$ cat config.mk
export PLATFORM = asap7
export DESIGN_NAME = asic_iocfg_seq
export DESIGN_NICKNAME = d
export VERILOG_FILES = /design/src/rtl/asic_iocfg_seq.sv
export SDC_FILE = /design/constraint.sdc
export NUM_CORES = 1
export LEC_CHECK = 0
export ABC_AREA = 1
export BUFFER_PORTS_ARGS = -buffer_cell BUFx2_ASAP7_75t_R
export CAP_MARGIN = 20
export CORE_UTILIZATION = 50
export CORNER = BC
export DETAILED_ROUTE_END_ITERATION = 7
export MAX_ROUTING_LAYER = M5
export PLACE_DENSITY_LB_ADDON = 0.12
export SYNTH_ARGS = -nofsm -noshare
export SYNTH_HDL_FRONTEND = slang
export SYNTH_SLANG_ARGS = --single-unit
$ cat constraint.sdc
# times in ps, capacitances in fF
create_clock -name clk -period 260 [get_ports clk]
set_input_delay 13 -clock clk [delete_from_list [all_inputs] [get_ports clk]]
set_output_delay 13 -clock clk [all_outputs]
set_load 5 [all_outputs]
$ cat src/rtl/asic_iocfg_seq.sv
// Power-up/hold/power-down sequencer for sky130 gpiov2 pads: drives the per-pad
// tech_cfg word and maps generic 8-bit pad cfg onto DM/SLOW/VTRIP_SEL.
module asic_iocfg_seq #(
    parameter int NPADS          = 8,
    parameter int TECH_CFG_WIDTH = 16,
    parameter int T_EN           = 16,
    parameter int T_HOLD         = 4
) (
    input  logic                              clk,
    input  logic                              rst,
    input  logic                              en,
    input  logic                              upd,
    input  logic [NPADS*8-1:0]                cfg,
    output logic [NPADS*TECH_CFG_WIDTH-1:0]   tech_cfg,
    output logic                              ready,
    output logic                              busy
);

    localparam int TMAX = (T_EN > T_HOLD) ? T_EN : T_HOLD;
    localparam int TW   = $clog2(TMAX + 1);
    localparam logic [TW-1:0] EN_LOAD   = TW'(T_EN - 1);
    localparam logic [TW-1:0] HOLD_LOAD = TW'(T_HOLD - 1);

    typedef enum logic [2:0] {
        S_OFF, S_EN, S_LOAD, S_RUN, S_UPD, S_DRAIN
    } state_t;

    state_t                             state_q, state_d;
    logic [TW-1:0]                      timer_q, timer_d;
    logic [NPADS*8-1:0]                 cfg_q, cfg_d;
    logic [NPADS*TECH_CFG_WIDTH-1:0]    tech_d;
    logic                               ready_d, busy_d;

    function automatic logic [15:0] pad_word(input logic [7:0] c, input state_t s);
        logic [15:0] w;
        w = '0;
        if (s != S_OFF) begin
            w[0] = (s == S_RUN);
            w[1] = 1'b1;
            w[3] = 1'b1;
            w[5] = 1'b1;
            w[7] = ~c[3];
            w[8] = c[2];
            if (c[0] && c[1])       w[15:13] = 3'b011;
            else if (c[0])          w[15:13] = 3'b010;
            else if (c[7:4] >= 4'd8) w[15:13] = 3'b101;
            else                    w[15:13] = 3'b110;
        end
        return w;
    endfunction

    always_comb begin
        state_d = state_q;
        timer_d = (timer_q == '0) ? '0 : timer_q - 1'b1;
        cfg_d   = cfg_q;
        case (state_q)
            S_OFF: begin
                timer_d = '0;
                if (en) begin
                    state_d = S_EN;
                    timer_d = EN_LOAD;
                end
            end
            S_EN: begin
                if (!en) begin
                    state_d = S_OFF;
                    timer_d = '0;
                end else if (timer_q == '0) begin
                    state_d = S_LOAD;
                    timer_d = HOLD_LOAD;
                end
            end
            S_LOAD: begin
                // Timer still at its load value marks the first LOAD cycle.
                if (timer_q == HOLD_LOAD) cfg_d = cfg;
                if (!en) begin
                    state_d = S_OFF;
                    timer_d = '0;
                end else if (timer_q == '0) begin
                    state_d = S_RUN;
                end
            end
            S_RUN: begin
                if (!en) begin
                    state_d = S_DRAIN;
                    timer_d = HOLD_LOAD;
                end else if (upd) begin
                    state_d = S_UPD;
                    timer_d = HOLD_LOAD;
                end
            end
            S_UPD: begin
                if (!en) begin
                    state_d = S_DRAIN;
                    timer_d = HOLD_LOAD;
                end else if (timer_q == '0) begin
                    state_d = S_LOAD;
                    timer_d = HOLD_LOAD;
                end
            end
            S_DRAIN: begin
                if (timer_q == '0) state_d = S_OFF;
            end
            default: begin
                state_d = S_OFF;
                timer_d = '0;
            end
        endcase

        // Outputs are derived from next state so the registered values track the state register.
        tech_d = '0;
        for (int unsigned p = 0; p < NPADS; p++) begin
            tech_d[p*TECH_CFG_WIDTH +: 16] = pad_word(cfg_d[p*8 +: 8], state_d);
        end
        ready_d = (state_d == S_RUN);
        busy_d  = (state_d != S_OFF) && (state_d != S_RUN);
    end

    always_ff @(posedge clk) begin
        if (rst) begin
            state_q  <= S_OFF;
            timer_q  <= '0;
            cfg_q    <= '0;
            tech_cfg <= '0;
            ready    <= 1'b0;
            busy     <= 1'b0;
        end else begin
            state_q  <= state_d;
            timer_q  <= timer_d;
            cfg_q    <= cfg_d;
            tech_cfg <= tech_d;
            ready    <= ready_d;
            busy     <= busy_d;
        end
    end

endmodule
==> results_dict.tcl, run 1 <==
set metrics [dict create \
    cpMaxStageDelayCell "DFFHQNx1" \
    p_int_uw 818 \
    cts_root_buf "BUFx4" \
    wl_per_cell_um 1.38 \
    m4_length_um 111 \
    die_w_um 13.5 \
    cap_viol_max_count 0 \
    grt_max_degree 33 \
    core_um2 130 \
    switchingPower_uw 351 \
    ys_warn_count 1 \
    yosysTopAreaCell "DFFHQNx1" \
    pre_cts_slack_ps 27.1 \
    insertion_delay_ps 48 \
    start_util_pct 50.9 \
    grt_pass1_wl_um 1790 \
    crit_buf_inv 3 \
    dieArea_um2 182 \
    fin_hold_ws_ps 2.37 \
    synth_cell_types 25 \
    die_height_um 13.5 \
    route.m3.wl_um 510 \
    wirelength_um 1100 \
    combPwrFrac_pct 21.7 \
    crit_arrival_ps 280 \
    clk_pin_slew_ps 19 \
    cp_max_fo 27 \
    fmax_mhz 4110 \
    io_pins 198 \
    antenna_cells 0 \
    clock_path_buffers 2 \
    stdcell_count 798 \
    clock_sinks 92 \
    numCtsBuffers 9 \
    hold_viol_final 0 \
    sw_frac_of_total_pct 30.0 \
    setup_slack_ps 16.6 \
    syn_to_final_growth_pct 20.1 \
    startpoint_type "register" \
    power_leakage_uw 0.0457 \
    powerDensity_nw_per_um2 14700 \
    drt-vias-per-instance 5.36 \
    drive_gt1_share_pct 36.4 \
    cpPeakStageDelay_ps 56 \
    cts_tree "done" \
    worst_slew_pin_slew_ps 102 \
    rows 42 \
    drc_errors 0 \
    cts_resized 0 \
    critPathTopFamily "simple AND/OR/NAND/NOR gates" \
    crit_required_ps 296 \
    dp_cells 705 \
    vias 4279 \
    io_buffers 117 \
    share_seq_of_total_power_pct 48.5 \
    worstHoldPathType "in -> reg" \
    dr.first_iter.drc_count 49 \
    gr-usage-all-layers_pct 9.94 \
    max-slew-margin-rel_pct 68.3 \
    path_class "reg -> reg" \
    setup_viol_count_final 0 \
    path_cells "INVx1, AND3x1, INVx1, OAI21x1, NOR2x1, NAND2x1, OAI21x1, BUFx6f, NOR2x1" \
    ctsHtreeMaxLevel 3 \
    syn_area_um2 66.1 \
    clkPwrFrac_pct 29.8 \
    netlist.area_leader.share_pct 40.6 \
    drt-pass1-iter-count 3 \
    synth_seq_cells 92 \
    ant_nets 0 \
    period_minus_slack_ps 243 \
    final_cell_mix "BUFx2 (197), NOR2x1 (118), DFFHQNx1 (92)" \
    yosys-top-cells-area "DFFHQNx1 (41%), NOR2x1 (16%), OAI21x1 (12%), BUFx2 (11%), INVx1 (4.8%)" \
    routabilityCongestion 0.587 \
    fillerInstances 726 \
    postSynthAreaPerCell_um2 0.121 \
    finClkSkew_ps 3.25 \
    worstSetupEndpointType "register" \
    synth_cells 548 \
    nets 780 \
    wl_m2_um 397 \
    yosysSeqAreaShare_pct 40.6 \
    drv_slew 0 \
    rsz0062_at_grt "no" \
    status "completed" \
    period_share_pct 93.6 \
    grt_pass1_vias 4330 \
    grt_overflow 0 \
    layout_commonest_cell "BUFx2" \
    finalSetupTns_ps 0 \
    ir_drop_uv 4610 \
    hpwl_um 828 \
]
-- state kept, by name, summed over array words and instances, names as in the netlist --
name and count:
busy 1, cfg_q 40, ready 1, state_q 3, tech_cfg 42, timer_q 5
-- metrics by stage --
stage                     area (µm²)  util, %  power, µW
after floorplan                 68.5        -        794
after global placement          71.7     55.2        815
after detailed placement        71.7     55.2        816
after CTS                       79.4     61.1       1180
after global routing            79.4     61.1       1200
final                           79.4     61.1       1170
-- logic make-up after synthesis --
family | synth area share, %
DFF | 40.6
other | 0.0662
buffers and inverters | 18.4
AOI/OAI and AO/OA | 17.4
and+or+nand+nor | 23.5
-- worst reg2reg max path: cells and delay by family, from the launching register on --
family,cells,stage delay (ps)
and+or+nand+nor,4,91
buffers and inverters,3,63
DFF,1,56
AOI/OAI and AO/OA,2,22
-- cell type report --
| type | instances | area, µm² | share of cell area, % |
|---|---|---|---|
| Multi-Input combinational cell | 270 | 27.0 | 34.1 |
| Sequential cell | 92 | 26.8 | 33.8 |
| Inverter | 76 | 3.38 | 4.26 |
| Tie cell | 56 | 2.45 | 3.09 |
| Clock buffer | 13 | 1.82 | 2.30 |
| Tap cell | 84 | 2.45 | 3.09 |
| Timing Repair Buffer | 207 | 15.4 | 19.4 |
-- routing by layer --
metal,share of wire [%],global-route usage (%)
M6,0,-
M3,46,15.2
M5,7.6,4.52
M4,10,2.96
M2,36,14.9
M7,0,-
-- synth_stat cells --
cell type,instances
DFFHQNx1,92
NAND2x2,1
NOR2x2,11
BUFx2,97
AND3x1,2
BUFx12f,2
AND2x2,17
NAND3x1,1
BUFx3,4
OR2x2,1
NOR2x1,118
OAI21x1,70
NOR3x1,2
INVx2,2
NAND2x1,14
OA21x2,4
AOI21x1,10
TIELOx1,1
BUFx4f,1
AO21x1,15
INVx1,73
INVx3,1
OAI22x1,1
AO21x2,3
BUFx6f,5
-- power groups by stage --
| stage | clock network [µW] | logic [µW] | registers [µW] |
|---|---|---|---|
| floorplan | 0 | 209 | 584 |
| global route | 370 | 265 | 567 |
| global placement | 0 | 229 | 587 |
| CTS | 354 | 255 | 567 |
| detailed placement | 0 | 229 | 587 |
| finish | 348 | 254 | 566 |
-- worst paths after layout --
check	from	endpoint	slack (ps)	cells after the start
min reg2reg	cfg_q[39]$_SDFF_PP0_	cfg_q[39]$_SDFF_PP0_	44	3
min	cfg[42]	cfg_q[42]$_SDFF_PP0_	2	5
max reg2reg	state_q[0]$_SDFF_PP0_	tech_cfg[110]$_SDFF_PP0_	17	9
max	state_q[0]$_SDFF_PP0_	tech_cfg[110]$_SDFF_PP0_	17	9
-- timing repair --
item                                   CTS  global route
setup buffers                            0             0
hold buffers                            80             0
setup endpoints to repair                0             0
endpoints found under the hold margin   83             0
Power figures use the tool's default switching activity.
==> inputs of run 2 (changes only) <==
- clock period: 260 -> 250 ps (I/O delays scaled with it)
==> results_dict.tcl, run 2 (synthesis gave the netlist of run 1 again) <==
set metrics [dict create \
    status "completed" \
    hold_depth 5 \
    sw_frac_of_total_pct 30.5 \
    crit_arrival_ps 274 \
    syn_to_final_growth_pct 22.3 \
    grtUsagem4_pct 3.16 \
    power_leakage_uw 0.0471 \
    pre_cts_slack_ps 13.5 \
    combPwrFrac_pct 21.1 \
    r2r-start "state_q[0]$_SDFF_PP0_" \
    gr-usage-all-layers_pct 9.92 \
    clkPwrFrac_pct 32.3 \
    start_util_pct 50.9 \
    m2_usage_pct 14.5 \
    rsz0062_at_grt "no" \
    worstHoldStart "cfg[34]" \
    regMostFlops "tech_cfg" \
    r2r_cells 9 \
    m4_length_um 111 \
    finalPower_uw 1260 \
    ant_nets 0 \
    fillerInstances 707 \
    layout_commonest_cell "BUFx2" \
    core_um2 130 \
    post_dp_cell_area_um2 71.9 \
    reg.largest.list "tech_cfg (42), cfg_q (40), timer_q (5)" \
    clk_pin_slew_ps 22 \
    insertion_delay_ps 49 \
    setup_viol_count_final 0 \
    die_w_um 13.5 \
    io_pins 198 \
    hpwl_um 830 \
    switchingPower_uw 385 \
    clock_sinks 92 \
    nets 793 \
    vias 4296 \
    crit_required_ps 288 \
    stdcell_count 814 \
    finalSetupTns_ps 0 \
    share_seq_of_total_power_pct 46.6 \
    period_share_pct 94.3 \
    drt-pass1-iter-count 2 \
    r2r_end "tech_cfg[110]$_SDFF_PP0_" \
    rows 42 \
    drv_slew 0 \
    period_minus_slack_ps 236 \
    ir_drop_uv 4940 \
    worstSetupEndpointType "register" \
    cap_viol_max_count 0 \
    drive_gt1_share_pct 37.9 \
    max-slew-margin-rel_pct 67.9 \
    die_height_um 13.5 \
    dieArea_um2 182 \
    cts_root_buf "BUFx4" \
    fmax_mhz 4240 \
    drt-vias-per-instance 5.28 \
    grt_pass1_wl_um 1810 \
    dr.first_iter.drc_count 66 \
    powerDensity_nw_per_um2 15600 \
    r2r_slack_ps 14 \
    antenna_cells 0 \
    wl_m2_um 400 \
    path_class "reg -> reg" \
    finClkSkew_ps 3.98 \
    postCtsSetupRepairBufs 0 \
    routabilityCongestion 0.579 \
    largest_reg_flops 42 \
    cts_tree "done" \
    startpoint_type "register" \
    p_int_uw 877 \
    route.m3.wl_um 501 \
    whs_endpoint "cfg_q[34]$_SDFF_PP0_" \
    busiest_layer "M3" \
    dp_cells 706 \
    worst_slew_pin_slew_ps 103 \
    drc_errors 0 \
    hold_viol_final 0 \
    wirelength_um 1100 \
    wl_per_cell_um 1.35 \
    grt_use_m3_pct 15.4 \
    grt_pass1_vias 4451 \
    final_cell_mix "BUFx2 (209), NOR2x1 (118), DFFHQNx1 (91)" \
    ctsHtreeMaxLevel 3 \
    final_area_um2 80.8 \
    grt_overflow 0 \
    grt_max_degree 33 \
    cp_max_fo 18 \
    io_buffers 117 \
    numCtsBuffers 9 \
    clock_path_buffers 2 \
    worstHoldPathType "in -> reg" \
    setup_slack_ps 14.2 \
]
## run 2: changes by cell type in the layout (fill, tap and decap cells not counted), sizes merged
cell,previous run,this run
BUF,220,233
INV,76,79
## run 2: area by class of cell
| cell class | instances | area (µm²) | share of cell area (%) |
|---|---|---|---|
| Clock buffer | 13 | 1.94 | 2.40 |
| Tie cell | 56 | 2.45 | 3.03 |
| Timing Repair Buffer | 220 | 16.4 | 20.3 |
| Sequential cell | 92 | 26.8 | 33.2 |
| Clock inverter | 3 | 0.262 | 0.325 |
| Multi-Input combinational cell | 270 | 27.0 | 33.5 |
| Inverter | 76 | 3.38 | 4.19 |
| Tap cell | 84 | 2.45 | 3.03 |
## run 2: layer usage
metal	part of all wire (%)	vias to the layer above
M5	7.8	0
M3	46	231
M6	0	0
M1	-	1868
M2	36	2106
M7	0	-
M4	10	91
## run 2: repair_timing
item,4_1_cts,5_1_grt
hold endpoints to repair,83,1
endpoints found under the setup margin,0,2
hold buffers,91,1
resized for setup,0,1
## run 2: worst max-delay path by stage
stage          cells after the start  slack (ps)                  start                        to
2_1_floorplan                     11          29  state_q[2]$_SDFF_PP0_   tech_cfg[13]$_SDFF_PP0_
3_3_place_gp                       9          19  state_q[1]$_SDFF_PP0_  tech_cfg[125]$_SDFF_PP0_
3_5_place_dp                       9          13  state_q[1]$_SDFF_PP0_   tech_cfg[29]$_SDFF_PP0_
4_1_cts                            9          14  state_q[1]$_SDFF_PP0_   tech_cfg[77]$_SDFF_PP0_
5_1_grt                            9           6  state_q[0]$_SDFF_PP0_  tech_cfg[126]$_SDFF_PP0_
6_report                           9          14  state_q[0]$_SDFF_PP0_  tech_cfg[110]$_SDFF_PP0_
## run 2: stage by stage
stage / hold WS, ps / util [%]
after floorplan: 17.0 / -
after global placement: 31.0 / 55.4
after detailed placement: 31.1 / 55.4
after CTS: 0.0425 / 62.2
after global routing: 0.443 / 62.2
final: 2.18 / 62.2
## run 2: power groups by stage
stage | combinational (µW) | sequential, µW | clock [µW]
2_1_floorplan | 218 | 608 | 0
3_3_place_gp | 240 | 610 | 0
3_5_place_dp | 240 | 610 | 0
4_1_cts | 267 | 588 | 412
5_1_grt | 278 | 589 | 429
6_report | 266 | 588 | 407
## run 2: worst max-delay path: stages, from the launching register on
cell      delay [ps]
DFFHQNx1          57
INVx1             25
AND3x1            32
INVx1             10
OAI21x1           11
NOR2x1            14
NAND2x1           13
OAI21x1           14
BUFx6f            24
NOR2x1            12
==> inputs of run 3 (changes only) <==
- SETUP_SLACK_MARGIN: unset -> 30.0
- SLEW_MARGIN: unset -> 20
==> results_dict.tcl, run 3 (synthesis gave the netlist of run 1 again) <==
set metrics [dict create \
    worst_slew_pin_slew_ps 108 \
    clkPwrFrac_pct 28.9 \
    status "completed" \
    ir_drop_uv 5030 \
    wl_m2_um 408 \
    numCtsBuffers 9 \
    grt_pass1_vias 4329 \
    clock_path_buffers 2 \
    syn_to_final_growth_pct 22.8 \
    wirelength_um 1110 \
    multi_input_area_um2 27.3 \
    io_buffers 117 \
    share_seq_of_total_power_pct 48.3 \
    vias 4305 \
    switchingPower_uw 371 \
    clk_pin_slew_ps 20 \
    die_w_um 13.5 \
    insertion_delay_ps 48 \
    drt-pass1-iter-count 4 \
    ff_latch_area_um2 26.9 \
    drc_errors 0 \
    cts_root_buf "BUFx4" \
    route.m3.wl_um 496 \
    dr.first_iter.drc_count 60 \
    rows 42 \
    final_area_um2 81.2 \
    path_cells "AND2x2, NAND2x1, OAI21x1, NOR2x1, NAND3x1, OAI21x1, BUFx6f, NOR2x1" \
    m4_length_um 121 \
    drive_gt1_share_pct 38.8 \
    setup_slack_ps 36.8 \
    finClkSkew_ps 3.16 \
    finalPower_uw 1220 \
    reg.largest.list "tech_cfg (42), cfg_q (40), timer_q (5)" \
    drt-vias-per-instance 5.32 \
    cap_viol_max_count 0 \
    largest_reg_flops 42 \
    post_dp_cell_area_um2 72.3 \
    grt_max_degree 35 \
    crit_arrival_ps 251 \
    cpMaxStageDelayCell "DFFHQNx2" \
    period_minus_slack_ps 213 \
    nets 790 \
    gr-usage-all-layers_pct 9.85 \
    layout_commonest_cell "BUFx2" \
    startpoint_type "register" \
    setup_viol_count_final 0 \
    drv_slew 0 \
    cpPeakStageDelay_ps 53 \
    finalSetupTns_ps 0 \
    fmax_mhz 4690 \
    clock_sinks 92 \
    start_util_pct 50.9 \
    ant_nets 0 \
    crit_required_ps 288 \
    rsz0062_at_grt "no" \
    routabilityCongestion 0.591 \
    worstSetupEndpointType "register" \
    combPwrFrac_pct 22.9 \
    ctsHtreeMaxLevel 3 \
    powerDensity_nw_per_um2 15000 \
    dieArea_um2 182 \
    sw_frac_of_total_pct 30.4 \
    core_um2 130 \
    hpwl_um 819 \
    die_height_um 13.5 \
    path_class "reg -> reg" \
    final_cell_mix "BUFx2 (198), NOR2x1 (116), DFFHQNx1 (89)" \
    io_pins 198 \
    antenna_cells 0 \
    cp_max_fo 16 \
    grt_overflow 0 \
    regMostFlops "tech_cfg" \
    power_leakage_uw 0.0485 \
    worstHoldPathType "in -> reg" \
    wl_per_cell_um 1.37 \
    pre_cts_slack_ps 17.1 \
    grt_pass1_wl_um 1790 \
    fillerInstances 708 \
    p_int_uw 849 \
    cts_tree "done" \
    period_share_pct 85.3 \
    hold_viol_final 0 \
    max-slew-margin-rel_pct 66.1 \
]
-- run 3: cell types whose count changed in the layout (fill, tap and decap cells not counted), sizes merged --
cell | previous run | this run
BUF | 233 | 231
INV | 79 | 76
-- run 3: final timing paths --
path,start,to,slack (ps),depth (start not counted)
max,state_q[1]$_SDFF_PP0_,tech_cfg[79]$_SDFF_PP0_,37,8
min,cfg[25],cfg_q[25]$_SDFF_PP0_,2,5
max reg2reg,state_q[1]$_SDFF_PP0_,tech_cfg[79]$_SDFF_PP0_,37,8
min reg2reg,cfg_q[47]$_SDFF_PP0_,cfg_q[47]$_SDFF_PP0_,44,3
-- run 3: critical path: cells and delay by family, from the launching register on --
family,cells,cell delay [ps]
AO/OA/AOI/OAI,2,33
buffers and inverters,1,21
flip-flops,1,53
AND/OR/NAND/NOR,5,83
-- run 3: timing repair --
item / CTS / global route
hold endpoints to repair: 85 / 1
hold buffers: 79 / 1
setup endpoints to repair: 49 / 43
gates resized for setup: 7 / 8
pin swaps: 1 / 1
setup buffers: 1 / 8
-- run 3: cell type report --
type,count,area share (%)
multi-input combinational,270,33.7
sequential,92,33.1
timing repair buffer,217,20.7
inverter,76,4.24
tap,84,3.02
tie,56,3.02
clock buffer,14,2.19
-- run 3: power by group through the flow --
stage	logic [µW]	clock network, µW	registers (µW)
2_1_floorplan	218	0	608
3_3_place_gp	243	0	610
3_5_place_dp	244	0	610
4_1_cts	272	361	590
5_1_grt	290	375	589
6_report	279	353	589
-- run 3: per-layer routing --
layer	GRT usage, %	share of wire [%]	vias to the layer above
M1	-	-	1860
M2	14.9	37	2107
M3	14.7	45	244
M4	3.09	11	94
M5	4.57	7.7	0
M6	-	0	0
M7	-	0	-
-- run 3: through the flow --
| step | util (%) | hold WS (ps) | std cells |
|---|---|---|---|
| floorplan | - | 17.0 | 603 |
| global placement | 55.7 | 31.0 | 706 |
| detailed placement | 55.7 | 31.1 | 706 |
| CTS | 61.7 | 0.154 | 800 |
| global route | 62.5 | 0.135 | 809 |
| finish | 62.5 | 2.48 | 809 |
